`src/rtl/lcd_char_capture.sv`:
```
// lcd_char_capture
//   HD44780-style display-side responder. Samples the character-LCD bus,
//   decodes instruction/data writes and keeps a 2x16 shadow of the
//   displayed characters plus AC, entry-mode, display-on and busy state.
//
// Parameters
//   BUSY_CYC  : busy cycles after a non-clear instruction or data write
//   CLEAR_CYC : busy cycles after Clear Display (>= 32, covers the fill)
//
// Ports
//   iCLK, iRST_N            : clock, synchronous active-low reset
//   LCD_DATA/RS/RW/EN       : LCD bus pins (EN asynchronous to iCLK)
//   iRD_ADDR / oRD_CHAR     : buffer readout, 1-cycle latency
//   oWR_STB/oWR_IDX/oWR_CHAR: one-cycle pulse per stored character
//   oDISP_ON, oBUSY, oAC    : display-on bit, busy flag, address counter
//   oERR_CNT                : saturating count of writes dropped while busy
//   oDQ / oDQ_OE            : read-back bus, only with LCD_READ_EN defined
//
// Optional feature macro: LCD_READ_EN (bus reads: status and data read).
module lcd_char_capture #(
  parameter int BUSY_CYC  = 40,
  parameter int CLEAR_CYC = 64
) (
  input  logic       iCLK,
  input  logic       iRST_N,
  input  logic [7:0] LCD_DATA,
  input  logic       LCD_RS,
  input  logic       LCD_RW,
  input  logic       LCD_EN,
  input  logic [4:0] iRD_ADDR,
  output logic [7:0] oRD_CHAR,
  output logic       oWR_STB,
  output logic [4:0] oWR_IDX,
  output logic [7:0] oWR_CHAR,
  output logic       oDISP_ON,
  output logic       oBUSY,
  output logic [6:0] oAC,
`ifdef LCD_READ_EN
  output logic [7:0] oDQ,
  output logic       oDQ_OE,
`endif
  output logic [7:0] oERR_CNT
);

  localparam int CMAX = (BUSY_CYC > CLEAR_CYC) ? BUSY_CYC : CLEAR_CYC;
  localparam int CW   = $clog2(CMAX + 1);
  localparam logic [CW-1:0] BUSY_LD = CW'(BUSY_CYC - 1);
  // The 32-cycle fill is part of the clear busy time; the tail covers the rest.
  localparam bit            CLR_TAIL = (CLEAR_CYC > 32);
  localparam logic [CW-1:0] CLR_LD   = CLR_TAIL ? CW'(CLEAR_CYC - 33) : '0;

  typedef enum logic [1:0] {FILL, IDLE, EXEC, BUSY} state_t;

  state_t        state_q, state_d;
  logic [CW-1:0] cnt_q, cnt_d;
  logic [4:0]    fill_q, fill_d;
  logic [6:0]    ac_q, ac_d;
  logic          id_q, id_d;
  logic          disp_q, disp_d;
  logic [7:0]    err_q, err_d;
  logic [7:0]    tdat_q, tdat_d;
  logic          trs_q, trs_d;
  logic          stb_q, stb_d;
  logic [4:0]    widx_q, widx_d;
  logic [7:0]    wchr_q, wchr_d;
  logic [7:0]    rd_q;

  logic [2:0]    en_q;
  logic [7:0]    dat1_q, dat2_q;
  logic [1:0]    rs_q, rw_q;

  logic [7:0]    buf_q [32];
  logic          mem_we;
  logic [4:0]    mem_wa;
  logic [7:0]    mem_wd;

  logic          fall, wr_txn;

  function automatic logic [6:0] ac_step(input logic [6:0] ac, input logic inc);
    logic [6:0] r;
    if (inc) begin
      // Anything at or past the row end (including out-of-range loads) wraps.
      if (ac[5:0] >= 6'h27) r = ac[6] ? 7'h00 : 7'h40;
      else                  r = ac + 7'd1;
    end else begin
      if (ac[5:0] == 6'h00)     r = ac[6] ? 7'h27 : 7'h67;
      else if (ac[5:0] > 6'h27) r = {ac[6], 6'h26};
      else                      r = ac - 7'd1;
    end
    return r;
  endfunction

  // Bus synchronizer: EN through 3 stages, RS/RW/DATA delayed to line up
  // with the second EN stage so they are stable when the fall is seen.
  always_ff @(posedge iCLK) begin
    if (!iRST_N) begin
      en_q   <= '0;
      dat1_q <= '0;
      dat2_q <= '0;
      rs_q   <= '0;
      rw_q   <= '0;
    end else begin
      en_q   <= {en_q[1:0], LCD_EN};
      dat1_q <= LCD_DATA;
      dat2_q <= dat1_q;
      rs_q   <= {rs_q[0], LCD_RS};
      rw_q   <= {rw_q[0], LCD_RW};
    end
  end

  assign fall   = en_q[2] & ~en_q[1];
  assign wr_txn = fall & ~rw_q[1];

  always_comb begin
    state_d = state_q;
    cnt_d   = cnt_q;
    fill_d  = fill_q;
    ac_d    = ac_q;
    id_d    = id_q;
    disp_d  = disp_q;
    err_d   = err_q;
    tdat_d  = tdat_q;
    trs_d   = trs_q;
    stb_d   = 1'b0;
    widx_d  = widx_q;
    wchr_d  = wchr_q;
    mem_we  = 1'b0;
    mem_wa  = '0;
    mem_wd  = '0;

    if (wr_txn && state_q != IDLE && err_q != 8'hFF) err_d = err_q + 8'd1;

`ifdef LCD_READ_EN
    if (fall && rw_q[1] && rs_q[1]) ac_d = ac_step(ac_q, id_q);
`endif

    case (state_q)
      FILL: begin
        mem_we = 1'b1;
        mem_wa = fill_q;
        mem_wd = 8'h20;
        fill_d = fill_q + 5'd1;
        if (fill_q == 5'd31) begin
          ac_d = '0;
          id_d = 1'b1;
          if (CLR_TAIL) begin
            state_d = BUSY;
            cnt_d   = CLR_LD;
          end else begin
            state_d = IDLE;
          end
        end
      end
      IDLE: begin
        if (wr_txn) begin
          tdat_d  = dat2_q;
          trs_d   = rs_q[1];
          state_d = EXEC;
        end
      end
      EXEC: begin
        state_d = BUSY;
        cnt_d   = BUSY_LD;
        if (trs_q) begin
          if (ac_q[5:4] == 2'b00) begin
            mem_we = 1'b1;
            mem_wa = {ac_q[6], ac_q[3:0]};
            mem_wd = tdat_q;
            stb_d  = 1'b1;
            widx_d = {ac_q[6], ac_q[3:0]};
            wchr_d = tdat_q;
          end
          ac_d = ac_step(ac_q, id_q);
        end else begin
          casez (tdat_q)
            8'b1???????: ac_d = tdat_q[6:0];
            8'b01??????: state_d = IDLE;
            8'b001?????: ;
            8'b00001???: disp_d = tdat_q[2];
            8'b000001??: id_d = tdat_q[1];
            8'b0000001?: ac_d = '0;
            8'b00000001: begin
              state_d = FILL;
              fill_d  = '0;
            end
            default:     state_d = IDLE;
          endcase
        end
      end
      BUSY: begin
        if (cnt_q == '0) state_d = IDLE;
        else             cnt_d = cnt_q - 1'b1;
      end
      default: state_d = IDLE;
    endcase
  end

  always_ff @(posedge iCLK) begin
    if (!iRST_N) begin
      state_q <= FILL;
      cnt_q   <= '0;
      fill_q  <= '0;
      ac_q    <= '0;
      id_q    <= 1'b1;
      disp_q  <= 1'b0;
      err_q   <= '0;
      tdat_q  <= '0;
      trs_q   <= 1'b0;
      stb_q   <= 1'b0;
      widx_q  <= '0;
      wchr_q  <= '0;
    end else begin
      state_q <= state_d;
      cnt_q   <= cnt_d;
      fill_q  <= fill_d;
      ac_q    <= ac_d;
      id_q    <= id_d;
      disp_q  <= disp_d;
      err_q   <= err_d;
      tdat_q  <= tdat_d;
      trs_q   <= trs_d;
      stb_q   <= stb_d;
      widx_q  <= widx_d;
      wchr_q  <= wchr_d;
    end
  end

  always_ff @(posedge iCLK) begin
    if (mem_we) buf_q[mem_wa] <= mem_wd;
  end

  always_ff @(posedge iCLK) begin
    if (!iRST_N) rd_q <= '0;
    else         rd_q <= buf_q[iRD_ADDR];
  end

  assign oRD_CHAR = rd_q;
  assign oWR_STB  = stb_q;
  assign oWR_IDX  = widx_q;
  assign oWR_CHAR = wchr_q;
  assign oDISP_ON = disp_q;
  assign oBUSY    = (state_q == FILL) || (state_q == BUSY);
  assign oAC      = ac_q;
  assign oERR_CNT = err_q;

`ifdef LCD_READ_EN
  logic [7:0] ac_char;
  assign ac_char = (ac_q[5:4] == 2'b00) ? buf_q[{ac_q[6], ac_q[3:0]}] : 8'h20;
  assign oDQ_OE  = en_q[1] & rw_q[1];
  assign oDQ     = rs_q[1] ? ac_char : {oBUSY, ac_q};
`endif

endmodule

```
`config.mk`:
```
export PLATFORM = ihp-sg13g2
export DESIGN_NAME = lcd_char_capture
export DESIGN_NICKNAME = d
export VERILOG_FILES = /design/src/rtl/lcd_char_capture.sv
export SDC_FILE = /design/constraint.sdc
export NUM_CORES = 1
export LEC_CHECK = 0
export BUFFER_PORTS_ARGS = -buffer_cell sg13g2_buf_2
export CAP_MARGIN = 20
export CORE_MARGIN = 25
export CORE_UTILIZATION = 55
export DETAILED_ROUTE_END_ITERATION = 10
export PLACE_DENSITY = 0.87
export SETUP_SLACK_MARGIN = 0.2
export SKIP_CTS_REPAIR_TIMING = 1
export SYNTH_ARGS = -nofsm -noshare
export SYNTH_HDL_FRONTEND = slang
export SYNTH_SLANG_ARGS = --single-unit
```
`constraint.sdc`:
```
create_clock -name iCLK -period 1.3 [get_ports iCLK]
set_input_delay 0 -clock iCLK [delete_from_list [all_inputs] [get_ports iCLK]]
set_output_delay 0 -clock iCLK [all_outputs]
set_load 0.005 [all_outputs]
```
# Word level (Yosys, flattened, before mapping)
# Memories as Yosys holds them, arrays and structs flattened. A register that Yosys moved wholly into a read port is not among the register bits.
# Cells that the tools add are included.
[op_classes] n_eq_ne=20 add_sub_neg=5 n_bitwise=5 mux=37 n_reduce_logical=21 order_cmp=2
[op_table] op="$mux W7" n=10
[op_table] op="$pmux W7 S2" n=2
[op_table] op="$pmux W7 S3" n=1
[op_table] op="$mux W5" n=4
[op_table] op="$pmux W5 S2" n=2
[op_table] op="$reduce_and A3 Y1" n=6
[op_table] op="$mux W8" n=2
[op_table] op="$pmux W8 S2" n=1
[op_table] op="$sub A7 B1 Y7 const B" n=2
[op_table] op="$ne A2 B2 Y1 const B" n=5
[op_table] op="$add A8 B1 Y8 const B" n=1
[op_table] op="$eq A8 B1 Y1 const B" n=1
[op_table] op="$mux W2" n=4
[op_table] op="$ne A8 B8 Y1 const B" n=1
[op_table] op="$pmux W2 S4" n=1
[op_table] op="$reduce_and A4 Y1" n=2
[op_table] op="$add A7 B1 Y7 const B" n=1
[op_table] op="$eq A7 B1 Y1 const B" n=1
[op_table] op="$logic_not A7 Y1" n=1
[op_table] op="$mux W1" n=7
[op_table] op="$eq A6 B1 Y1 const B" n=1
[op_table] op="$ge A6 B6 Y1 const B" n=1
[op_table] op="$gt A6 B6 Y1 const B" n=1
[op_table] op="$logic_not A6 Y1" n=1
[op_table] op="other kinds (21)" n=31
[totals] word_cells=109 regBits=77 mem_bits_rw=256 input_bits=18 n_memories=1
[memory_table] name="buf_q" depth=32 width=8 read_ports=1 rd_ports_with_merged_regs=1 write_ports=1 line="72" source="logic [7:0] buf_q [32];"

# Depth between registers and ports, before layout
# Gate-level depths: netlist of the first run.
[logic_depth] word_depth=6 depth_mapped=11 depth_no_buf=6

# Least setup slack after synthesis of the first run
# OpenSTA, ideal clock, no wires.
[synth_path] path_kind="register to register" start="reg state_q[0]" end="mem buf_q[2][5]" arrival_ps=1269 setup_ps=122 n_path_buf=5 path_slack_ps=-91 stages_incl_launch_ff=12 period_less_slack_ps=1391 cell_sequence="dfrbpq_1 > buf_16 > nand3b_1 > buf_4 > or2_1 > buf_4 > nor3_1 > o21ai_1 > buf_2 > nor2_1 > buf_2 > mux2_1"
[synth_between] elab_chain_cells=4
[synth_rtl] element="from (decl)" line="54" source="state_t state_q, state_d;"
[synth_rtl] element="from (signal assigned)" line="213" source="state_q <= state_d;"
[synth_rtl] element="$eq A2 B2 Y1 or $logic_not A2 Y1 (tied branches)" line="137" source="case (state_q)"
[synth_rtl] element="$pmux W1 S2" line="137"
[synth_rtl] element="$mux W1" line="229" source="if (mem_we) buf_q[mem_wa] <= mem_wd;"
[synth_rtl] element="$mux W1 (implied by the code)" line="229"
[synth_rtl] element="to (decl)" line="72"
# Parallel ways exist; a longest one is shown, timed or not.

# Final worst setup path of the first run
[layout_path] start="reg state_q[1]" end="mem buf_q[16][7]"
# The elaborated chain is that of the path after synthesis.

==> results.yml, run 1 <==
status:
  outcome: "finished, violations left"
  violations: "negative setup slack"
critical_path:
  timing.rr.end: "buf_q[16][7]"
  reg2reg_from: "state_q[1]"
  endpoint: "buf_q[16][7]"
  arrival_ps: 1720
  startpoint: "state_q[1]"
  cp_top_family: "buffers and inverters"
  path_cells: "buf_1, inv_1, a22oi_1, buf_2, nor3_2, buf_8, buf_1, buf_2, nand2_2, buf_8, o21ai_1"
  ff2ff_path_depth: 11
  path_class: "flip-flop to flip-flop"
  cp_num_cells: 11
  r2r_slack_ps: -250
  critPathRequiredTime_ps: 1470
  critPathMaxStageDelay_ps: 200
  cp-start-kind: "flip-flop"
  worst_setup_path_end_kind: "flip-flop"
  crit_fanout: 7
  slowest_stage: "dfrbpq_2"
  path_buf_inv: 7
floorplan:
  die-area_um2: 79400
  taps: 0
  num_rows: 60
  start_util: 0.563
  num_io_pins: 57
  fp.coreArea_um2: 52500
  fp.dieW_um: 282
  die_y_um: 282
hold_path:
  holdCritPathClass: "primary input to flip-flop"
sta:
  min_period_over_period: 1.19
  drv_fanout: 0
  finalWorstSetupSlack_ps: -248
  final-hold-violation-count: 0
  max_freq_mhz: 646
  slew_violations: 0
  whs_ps: 146
  period_needed_ps: 1550
  worstMarginPinSlew_ps: 247
  fin_skew_ps: 12.4
  setup_violations: 271
  relSlewSlack: 0.901
  fin_setup_tns_ps: -39040
  rsz0062_at_grt: "yes"
placement:
  port_buffers: 56
  dp_hpwl_mm: 42.7
  dp_cells: 1798
  routabilityCongestion: 0.473
drt:
  wl_per_cell_um: 36.2
  totalWireLength_mm: 70.0
  vias_per_cell: 6.66
  drt-pass1-iter-count: 5
  vias: 12900
  drc: 0
  drt-initial-drc-count: 1296
  ant_nets: 0
global_routing:
  grt_max_degree: 9
  overflow: 0
  grt_pass1_wl_mm: 91.1
  antenna_found_initial: 0
  grt_use_total: 0.0977
  grt_pass1_vias: 12000
final_layout:
  final_nets: 1945
  n_antenna_cell: 0
  fin_util: 0.735
  final_cells: 1931
  area_growth_pct: 30.6
  drive_gt1_frac: 0.227
logic_synthesis:
  synth_cells: 1308
  postSynthAreaPerCell_um2: 22.6
  synth-seq-cells: 341
  ys_types: 36
  synth_area_um2: 29600
  ys_warn_count: 1
  yosys-top-cells-area: "dfrbpq_1 57%, mux2_1 15%, mux4_1 8.3%"
  synth_top_area_frac: 0.565
  synth_top_cell_by_area: "dfrbpq_1"
  ys_seq_area_frac: 0.565
clock_network:
  numCtsBuffers: 52
  clock-root-buffer: "buf_8"
  htreeDepth: 3
  insertion_delay_ps: 330
  cts_tree: "built"
  clk_pin_slew_ps: 30
  clock-sinks: 341
  cts_buffer_depth: 3
power:
  p_leak_nw: 1250
  irDropWorstVdd_uv: 14900
  power_density_nw_per_um2: 636
job:
  drv_cap: 0
cell families (layout without fill, tap and decap cells):
logic type,Yosys count,in the layout,share of synthesized area
DFF,341,341,0.565
and+or+nand+nor,337,337,0.0988
muxes,312,312,0.235
buffers and inverters,159,442,0.0470
AOI/OAI and AO/OA,149,149,0.0496
xor gates and xnor gates,9,9,0.00442
other,1,341,0.000246
layout by cell type, fill, tap and decap left out, types with 5 or more instances in the layout:
master / instances
a21o_1: 6
a21oi_1: 31
a21oi_2: 22
a221oi_1: 8
a22oi_1: 19
and2_1: 36
and2_2: 8
buf_1: 116
buf_16: 54
buf_2: 111
buf_4: 16
buf_8: 105
dfrbpq_1: 331
dfrbpq_2: 10
dlygate4sd3_1: 13
inv_1: 17
inv_2: 8
mux2_1: 248
mux4_1: 64
nand2_1: 49
nand2_2: 40
nand2b_1: 24
nand2b_2: 6
nand3_1: 18
nand3b_1: 8
nand4_1: 7
nor2_1: 36
nor2_2: 31
nor2b_1: 11
nor3_1: 14
nor3_2: 11
nor4_2: 6
o21ai_1: 62
or2_1: 15
tiehi: 341
xnor2_1: 5
worst reg2reg max path: stages, from the launching register on:
cell and delay, ps:
dfrbpq_2 200, buf_1 90, inv_1 80, a22oi_1 140, buf_2 130, nor3_2 90, buf_8 110, buf_1 70
buf_2 80, nand2_2 130, buf_8 130, o21ai_1 140
how the worst min path moves through the flow:
stage               cells after the start     endpoint        start
floorplan                               1    dat1_q[0]  LCD_DATA[0]
global placement                        2    dat1_q[5]  LCD_DATA[5]
detailed placement                      2    dat1_q[5]  LCD_DATA[5]
CTS                                     2      rw_q[0]       LCD_RW
global route                            4  oRD_CHAR[6]  iRD_ADDR[4]
finish                                  4  oRD_CHAR[6]  iRD_ADDR[4]
sequential cells by signal, indices dropped and copies added, names as in the netlist, 2 cells and up:
signal,cells
dat2_q,8
oAC,7
rw_q,2
fill_q,5
oWR_CHAR,8
dat1_q,8
state_q,2
cnt_q,7
buf_q,256
tdat_q,8
oWR_IDX,5
rs_q,2
en_q,3
oRD_CHAR,8
oERR_CNT,8
routing by layer:
metal / up-vias / wire (um) / track usage
Metal5: - / 160 / 0
Metal4: 28 / 7030 / 0.00872
Metal3: 839 / 25400 / 0.135
Metal2: 6140 / 37400 / 0.261
Metal1: 5849 / - / -
cells in the mapped netlist:
| cell type | count |
|---|---|
| inv_1 | 27 |
| nand2b_1 | 30 |
| nor3_1 | 22 |
| xnor2_1 | 5 |
| and3_1 | 5 |
| o21ai_1 | 62 |
| or4_1 | 1 |
| nand2_1 | 86 |
| nor4_1 | 9 |
| a221oi_1 | 8 |
| nand2_2 | 3 |
| a21oi_1 | 51 |
| dfrbpq_1 | 341 |
| buf_16 | 1 |
| buf_1 | 74 |
| and2_1 | 44 |
| a21o_1 | 7 |
| nand3b_1 | 8 |
| mux4_1 | 64 |
| mux2_1 | 248 |
| nor2_1 | 62 |
| nor2b_1 | 15 |
| nor2_2 | 5 |
| or3_1 | 1 |
| a22oi_1 | 19 |
| nor3_2 | 3 |
| or2_1 | 16 |
| nand4_1 | 7 |
| nand3_1 | 18 |
| tiehi | 1 |
| a21oi_2 | 2 |
| buf_4 | 13 |
| buf_8 | 5 |
| buf_2 | 39 |
| and4_1 | 2 |
| xor2_1 | 4 |
report_power, final:
part           switching [mW]  internal [mW]
sequential             0.0608           14.4
combinational           0.486          0.486
clock                    3.22           5.90
area by class of cell:
type | count | area [um^2]
clock buffers | 58 | 2410
fillers | 1767 | 13900
inverters | 27 | 187
multi-input cells | 807 | 12000
flip-flops and latches | 341 | 16700
tie cells | 341 | 2470
repair buffers | 357 | 4810
through the flow:
stage          worst slack, ps  total power, mW  cell area [um^2]
2_1_floorplan            -38.6             15.1             32400
3_3_place_gp              -111             15.3             34300
3_5_place_dp              -158             15.4             34300
4_1_cts                   -200             24.3             36700
5_1_grt                   -316             24.9             38600
6_report                  -248             24.5             38600
(Power assumes the default switching activity.)
==> inputs of run 2 (changes only) <==
--- a/config.mk
+++ b/config.mk
@@ -11,7 +11,7 @@
 export CORE_UTILIZATION = 55
 export DETAILED_ROUTE_END_ITERATION = 10
 export PLACE_DENSITY = 0.87
-export SETUP_SLACK_MARGIN = 0.2
+export SETUP_SLACK_MARGIN = 0.5
 export SKIP_CTS_REPAIR_TIMING = 1
 export SYNTH_ARGS = -nofsm -noshare
 export SYNTH_HDL_FRONTEND = slang
==> results.yml, run 2 (synthesis gave the netlist of run 1 again) <==
clock_network:
  clk_pin_slew_ps: 30
  cts_buffer_depth: 3
  clock-sinks: 341
  insertion_delay_ps: 320
  numCtsBuffers: 52
  cts_tree: "built"
  htreeDepth: 3
  clock-root-buffer: "buf_8"
sta:
  relSlewSlack: 0.883
  drv_fanout: 0
  slew_violations: 0
  setup_violations: 272
  period_needed_ps: 1550
  rsz0062_at_grt: "yes"
  finalWorstSetupSlack_ps: -250
  final-hold-violation-count: 0
  fin_skew_ps: 13.4
  whs_ps: 60.6
  min_period_over_period: 1.19
  worstMarginPinSlew_ps: 293
  max_freq_mhz: 645
critical_path:
  path_cells: "nand3b_1, buf_2, nor3_2, o21ai_1, nand3b_1, buf_4, nor2_2, buf_8, mux2_1"
  worst_setup_path_end_kind: "flip-flop"
  endpoint: "buf_q[10][7]"
  path_buf_inv: 3
  arrival_ps: 1740
  cp-start-kind: "flip-flop"
  timing.rr.end: "buf_q[10][7]"
  crit_path_frequent_cell: "nand3b_1"
  ff2ff_path_depth: 9
  critPathMaxStageDelay_ps: 210
  cp_top_family: "simple AND/OR/NAND/NOR gates"
  reg2reg_from: "state_q[0]"
  startpoint: "state_q[0]"
  crit_fanout: 8
  cp_num_cells: 9
  slowest_stage: "nand3b_1"
  r2r_slack_ps: -250
  path_class: "flip-flop to flip-flop"
  critPathRequiredTime_ps: 1490
drt:
  routed-wl-metal3_mm: 25.2
  drt-pass1-iter-count: 7
  wl_per_cell_um: 34.8
  wl_metal4_mm: 5.75
  wl_metal2_mm: 36.5
  vias: 12700
  drt-initial-drc-count: 1135
  vias_per_cell: 6.50
  drc: 0
  ant_nets: 0
  totalWireLength_mm: 67.6
floorplan:
  num_io_pins: 57
  die-area_um2: 79400
  fp.coreArea_um2: 52500
  taps: 0
  start_util: 0.563
  die_y_um: 282
  fp.dieW_um: 282
  num_rows: 60
final_layout:
  final_nets: 1960
  final_cell_mix: "341 x tiehi, 294 x dfrbpq_1, 246 x mux2_1"
  regMostFlops: "buf_q"
  largest_reg_flops: 256
  mostFrequentLayoutCell: "tiehi"
  drive_gt1_frac: 0.251
  n_antenna_cell: 0
  area_growth_pct: 32.0
  fin_util: 0.743
global_routing:
  antenna_found_initial: 0
  grt_use_total: 0.0921
  grt_max_degree: 9
  grt_pass1_vias: 11800
  overflow: 0
  grt_pass1_wl_mm: 86.8
placement:
  port_buffers: 56
  routabilityCongestion: 0.481
  pre_cts_ws_ps: -176
  dp_hpwl_mm: 42.8
hold_path:
  holdCritPathClass: "primary input to flip-flop"
  hold_start: "iRST_N"
job:
  drv_cap: 0
status:
  outcome: "finished, violations left"
  violations: "negative setup slack"
power:
  irDropWorstVdd_uv: 8590
  power_density_nw_per_um2: 626
  p_leak_nw: 1240
## run 2: cell types whose count changed in the layout (fill, tap and decap cells not counted), moves of 4 or more
cell,before,now
dfrbpq_2,10,47
dfrbpq_1,331,294
nor2_1,36,32
buf_16,54,60
nor2_2,31,35
nand2_2,40,45
nand2_1,49,44
buf_1,116,130
## run 2: layout make-up
cell class                      instances  area, um^2
Clock buffer                           58        2410
Fill cell                            1740       13500
Inverter                               27         180
Multi-Input combinational cell        807       12000
Sequential cell                       341       16800
Tie cell                              341        2470
Timing Repair Buffer                  372        5120
## run 2: power breakdown
part           internal (mW)  switching [mW]
combinational          0.491           0.478
clock                   5.90            3.11
sequential              14.4          0.0553
## run 2: worst register-to-register path, stage by stage, from the launching register on
cell,delay (ps)
dfrbpq_2,200
nand3b_1,210
buf_2,140
nor3_2,130
o21ai_1,130
nand3b_1,140
buf_4,110
nor2_2,70
buf_8,100
mux2_1,190
## run 2: per-stage QoR
step | setup TNS, ps | cell area, um^2 | power [mW] | instances
CTS | -33060 | 36800 | 24.2 | 1857
global placement | -11720 | 34400 | 15.3 | 1799
global route | -53390 | 39000 | 24.8 | 1946
detailed placement | -26250 | 34400 | 15.4 | 1799
finish | -40680 | 39000 | 24.4 | 1946
floorplan | -2660 | 32900 | 15.2 | 1648
## run 2: how the worst min path moves through the flow
stage | slack [ps] | depth (start not counted) | end
2_1_floorplan | 90 | 1 | dat1_q[0]
3_3_place_gp | 150 | 2 | dat1_q[5]
3_5_place_dp | 160 | 2 | dat1_q[6]
4_1_cts | -210 | 2 | dat1_q[6]
5_1_grt | 50 | 3 | dat2_q[2]
6_report | 60 | 3 | dat2_q[2]
## run 2: routing by layer
metal	global-route usage	share of wire	vias to the layer above
Metal5	0	0.0016	-
Metal4	0.00670	0.085	15
Metal3	0.132	0.37	733
Metal2	0.241	0.54	6031
Metal1	-	-	5873
==> inputs of run 3 (changes only) <==
--- a/config.mk
+++ b/config.mk
@@ -6,13 +6,14 @@
 export NUM_CORES = 1
 export LEC_CHECK = 0
 export BUFFER_PORTS_ARGS = -buffer_cell sg13g2_buf_2
-export CAP_MARGIN = 20
+export CAP_MARGIN = 10
 export CORE_MARGIN = 25
 export CORE_UTILIZATION = 55
 export DETAILED_ROUTE_END_ITERATION = 10
 export PLACE_DENSITY = 0.87
 export SETUP_SLACK_MARGIN = 0.5
 export SKIP_CTS_REPAIR_TIMING = 1
+export SKIP_LAST_GASP = 1
 export SYNTH_ARGS = -nofsm -noshare
 export SYNTH_HDL_FRONTEND = slang
 export SYNTH_SLANG_ARGS = --single-unit
==> constraint.sdc (replaced) <==
create_clock -name iCLK -period 1.3 [get_ports iCLK]
set_input_delay 0 -clock iCLK [delete_from_list [all_inputs] [get_ports iCLK]]
set_output_delay 0 -clock iCLK [all_outputs]
set_load 0.05 [all_outputs]
==> results.yml, run 3 (synthesis gave the netlist of run 1 again) <==
final_layout:
  final_nets: 1952
  area_growth_pct: 31.0
  drive_gt1_frac: 0.244
  largest_reg_flops: 256
  final_cell_mix: "341 x tiehi, 283 x dfrbpq_1, 246 x mux2_1"
  n_antenna_cell: 0
  fillers: 1777
  mostFrequentLayoutCell: "tiehi"
  final_cells: 1938
  regMostFlops: "buf_q"
  fin_area_um2: 38700
global_routing:
  overflow: 0
  grt_max_degree: 9
  grt_pass1_vias: 11800
  grt_use_total: 0.0937
  grt_pass1_wl_mm: 88.4
  antenna_found_initial: 0
floorplan:
  num_io_pins: 57
  die_y_um: 282
  fp.coreArea_um2: 52500
  fp.dieW_um: 282
  start_util: 0.563
  num_rows: 60
  taps: 0
  die-area_um2: 79400
drt:
  wl_metal4_mm: 5.54
  wl_per_cell_um: 34.7
  drt-initial-drc-count: 1010
  totalWireLength_mm: 67.2
  wl_metal2_mm: 36.4
  drc: 0
  routed-wl-metal3_mm: 25.2
  drt-pass1-iter-count: 4
  vias_per_cell: 6.44
  ant_nets: 0
  vias: 12500
critical_path:
  critPathRequiredTime_ps: 1510
  arrival_ps: 1730
  slowest_stage: "dfrbpq_2"
  path_class: "flip-flop to flip-flop"
  worst_setup_path_end_kind: "flip-flop"
  cp_top_family: "buffers and inverters"
  cp-start-kind: "flip-flop"
  path_cells: "nand3b_1, buf_4, nor2_2, a22oi_1, buf_8, or2_1, buf_2, nor2_2, buf_8, mux2_1"
  critPathMaxStageDelay_ps: 230
  crit_fanout: 8
  path_buf_inv: 4
placement:
  port_buffers: 56
  placed_area_um2: 34500
  routabilityCongestion: 0.476
  dp_hpwl_mm: 42.4
  pre_cts_ws_ps: -170
  dp_cells: 1802
job:
  drv_cap: 0
sta:
  fin_skew_ps: 11.0
  worstMarginPinSlew_ps: 279
  min_period_over_period: 1.17
  rsz0062_at_grt: "yes"
  setup_violations: 265
  finalWorstSetupSlack_ps: -223
  whs_ps: 50.5
  max_freq_mhz: 657
  final-hold-violation-count: 0
  slew_violations: 0
  period_needed_ps: 1520
  drv_fanout: 0
  relSlewSlack: 0.889
clock_network:
  clock-sinks: 341
  cts_buffer_depth: 3
  cts_tree: "built"
  clk_pin_slew_ps: 30
  insertion_delay_ps: 330
  htreeDepth: 3
  numCtsBuffers: 52
  clock-root-buffer: "buf_8"
status:
  violations: "negative setup slack"
  outcome: "finished, violations left"
hold_path:
  holdCritPathClass: "primary input to flip-flop"
power:
  total_power_mw: 24.5
  power_density_nw_per_um2: 633
  irDropWorstVdd_uv: 16000
  p_leak_nw: 1240
==> run 3: cell types whose count changed in the layout (fill, tap and decap cells not counted), sizes merged <==
cell / before / now
buf: 417 / 409
==> run 3: worst paths after layout <==
kind         startpoint            to  slack (ps)  cells past startpoint
min              iRST_N     dat1_q[1]          50                      3
min reg2reg     rs_q[0]       rs_q[1]         260                      1
max reg2reg  state_q[1]  buf_q[15][2]        -220                     10
max          state_q[1]  buf_q[15][2]        -220                     10
==> run 3: worst min-delay path, cell delays in order <==
cell,delay (ps)
buf_2,110
buf_2,140
and2_1,80
==> run 3: metrics by stage <==
stage	TNS, ps	util
after floorplan	-6880	-
after global placement	-11910	0.658
after detailed placement	-26400	0.658
after CTS	-38080	0.704
after global routing	-48700	0.738
final	-33460	0.738
==> run 3: layout make-up <==
cell class	instances	area (um^2)	share of cell area
flip-flops and latches	341	16800	0.434
multi-input cells	807	12000	0.311
inverters	27	161	0.00417
tie cells	341	2470	0.0639
repair buffers	364	4830	0.125
clock buffers	58	2410	0.0623
==> run 3: where the power goes <==
part | internal (mW) | switching, mW
Combinational | 0.488 | 0.505
Sequential | 14.4 | 0.0563
Clock | 5.90 | 3.17
Total | 20.8 | 3.73
==> run 3: layer usage <==
| layer | vias up | GRT usage | part of all wire |
|---|---|---|---|
| Metal1 | 5873 | - | - |
| Metal2 | 5936 | 0.249 | 0.54 |
| Metal3 | 670 | 0.133 | 0.37 |
| Metal4 | 10 | 0.00500 | 0.082 |
| Metal5 | - | 0 | 0.00076 |
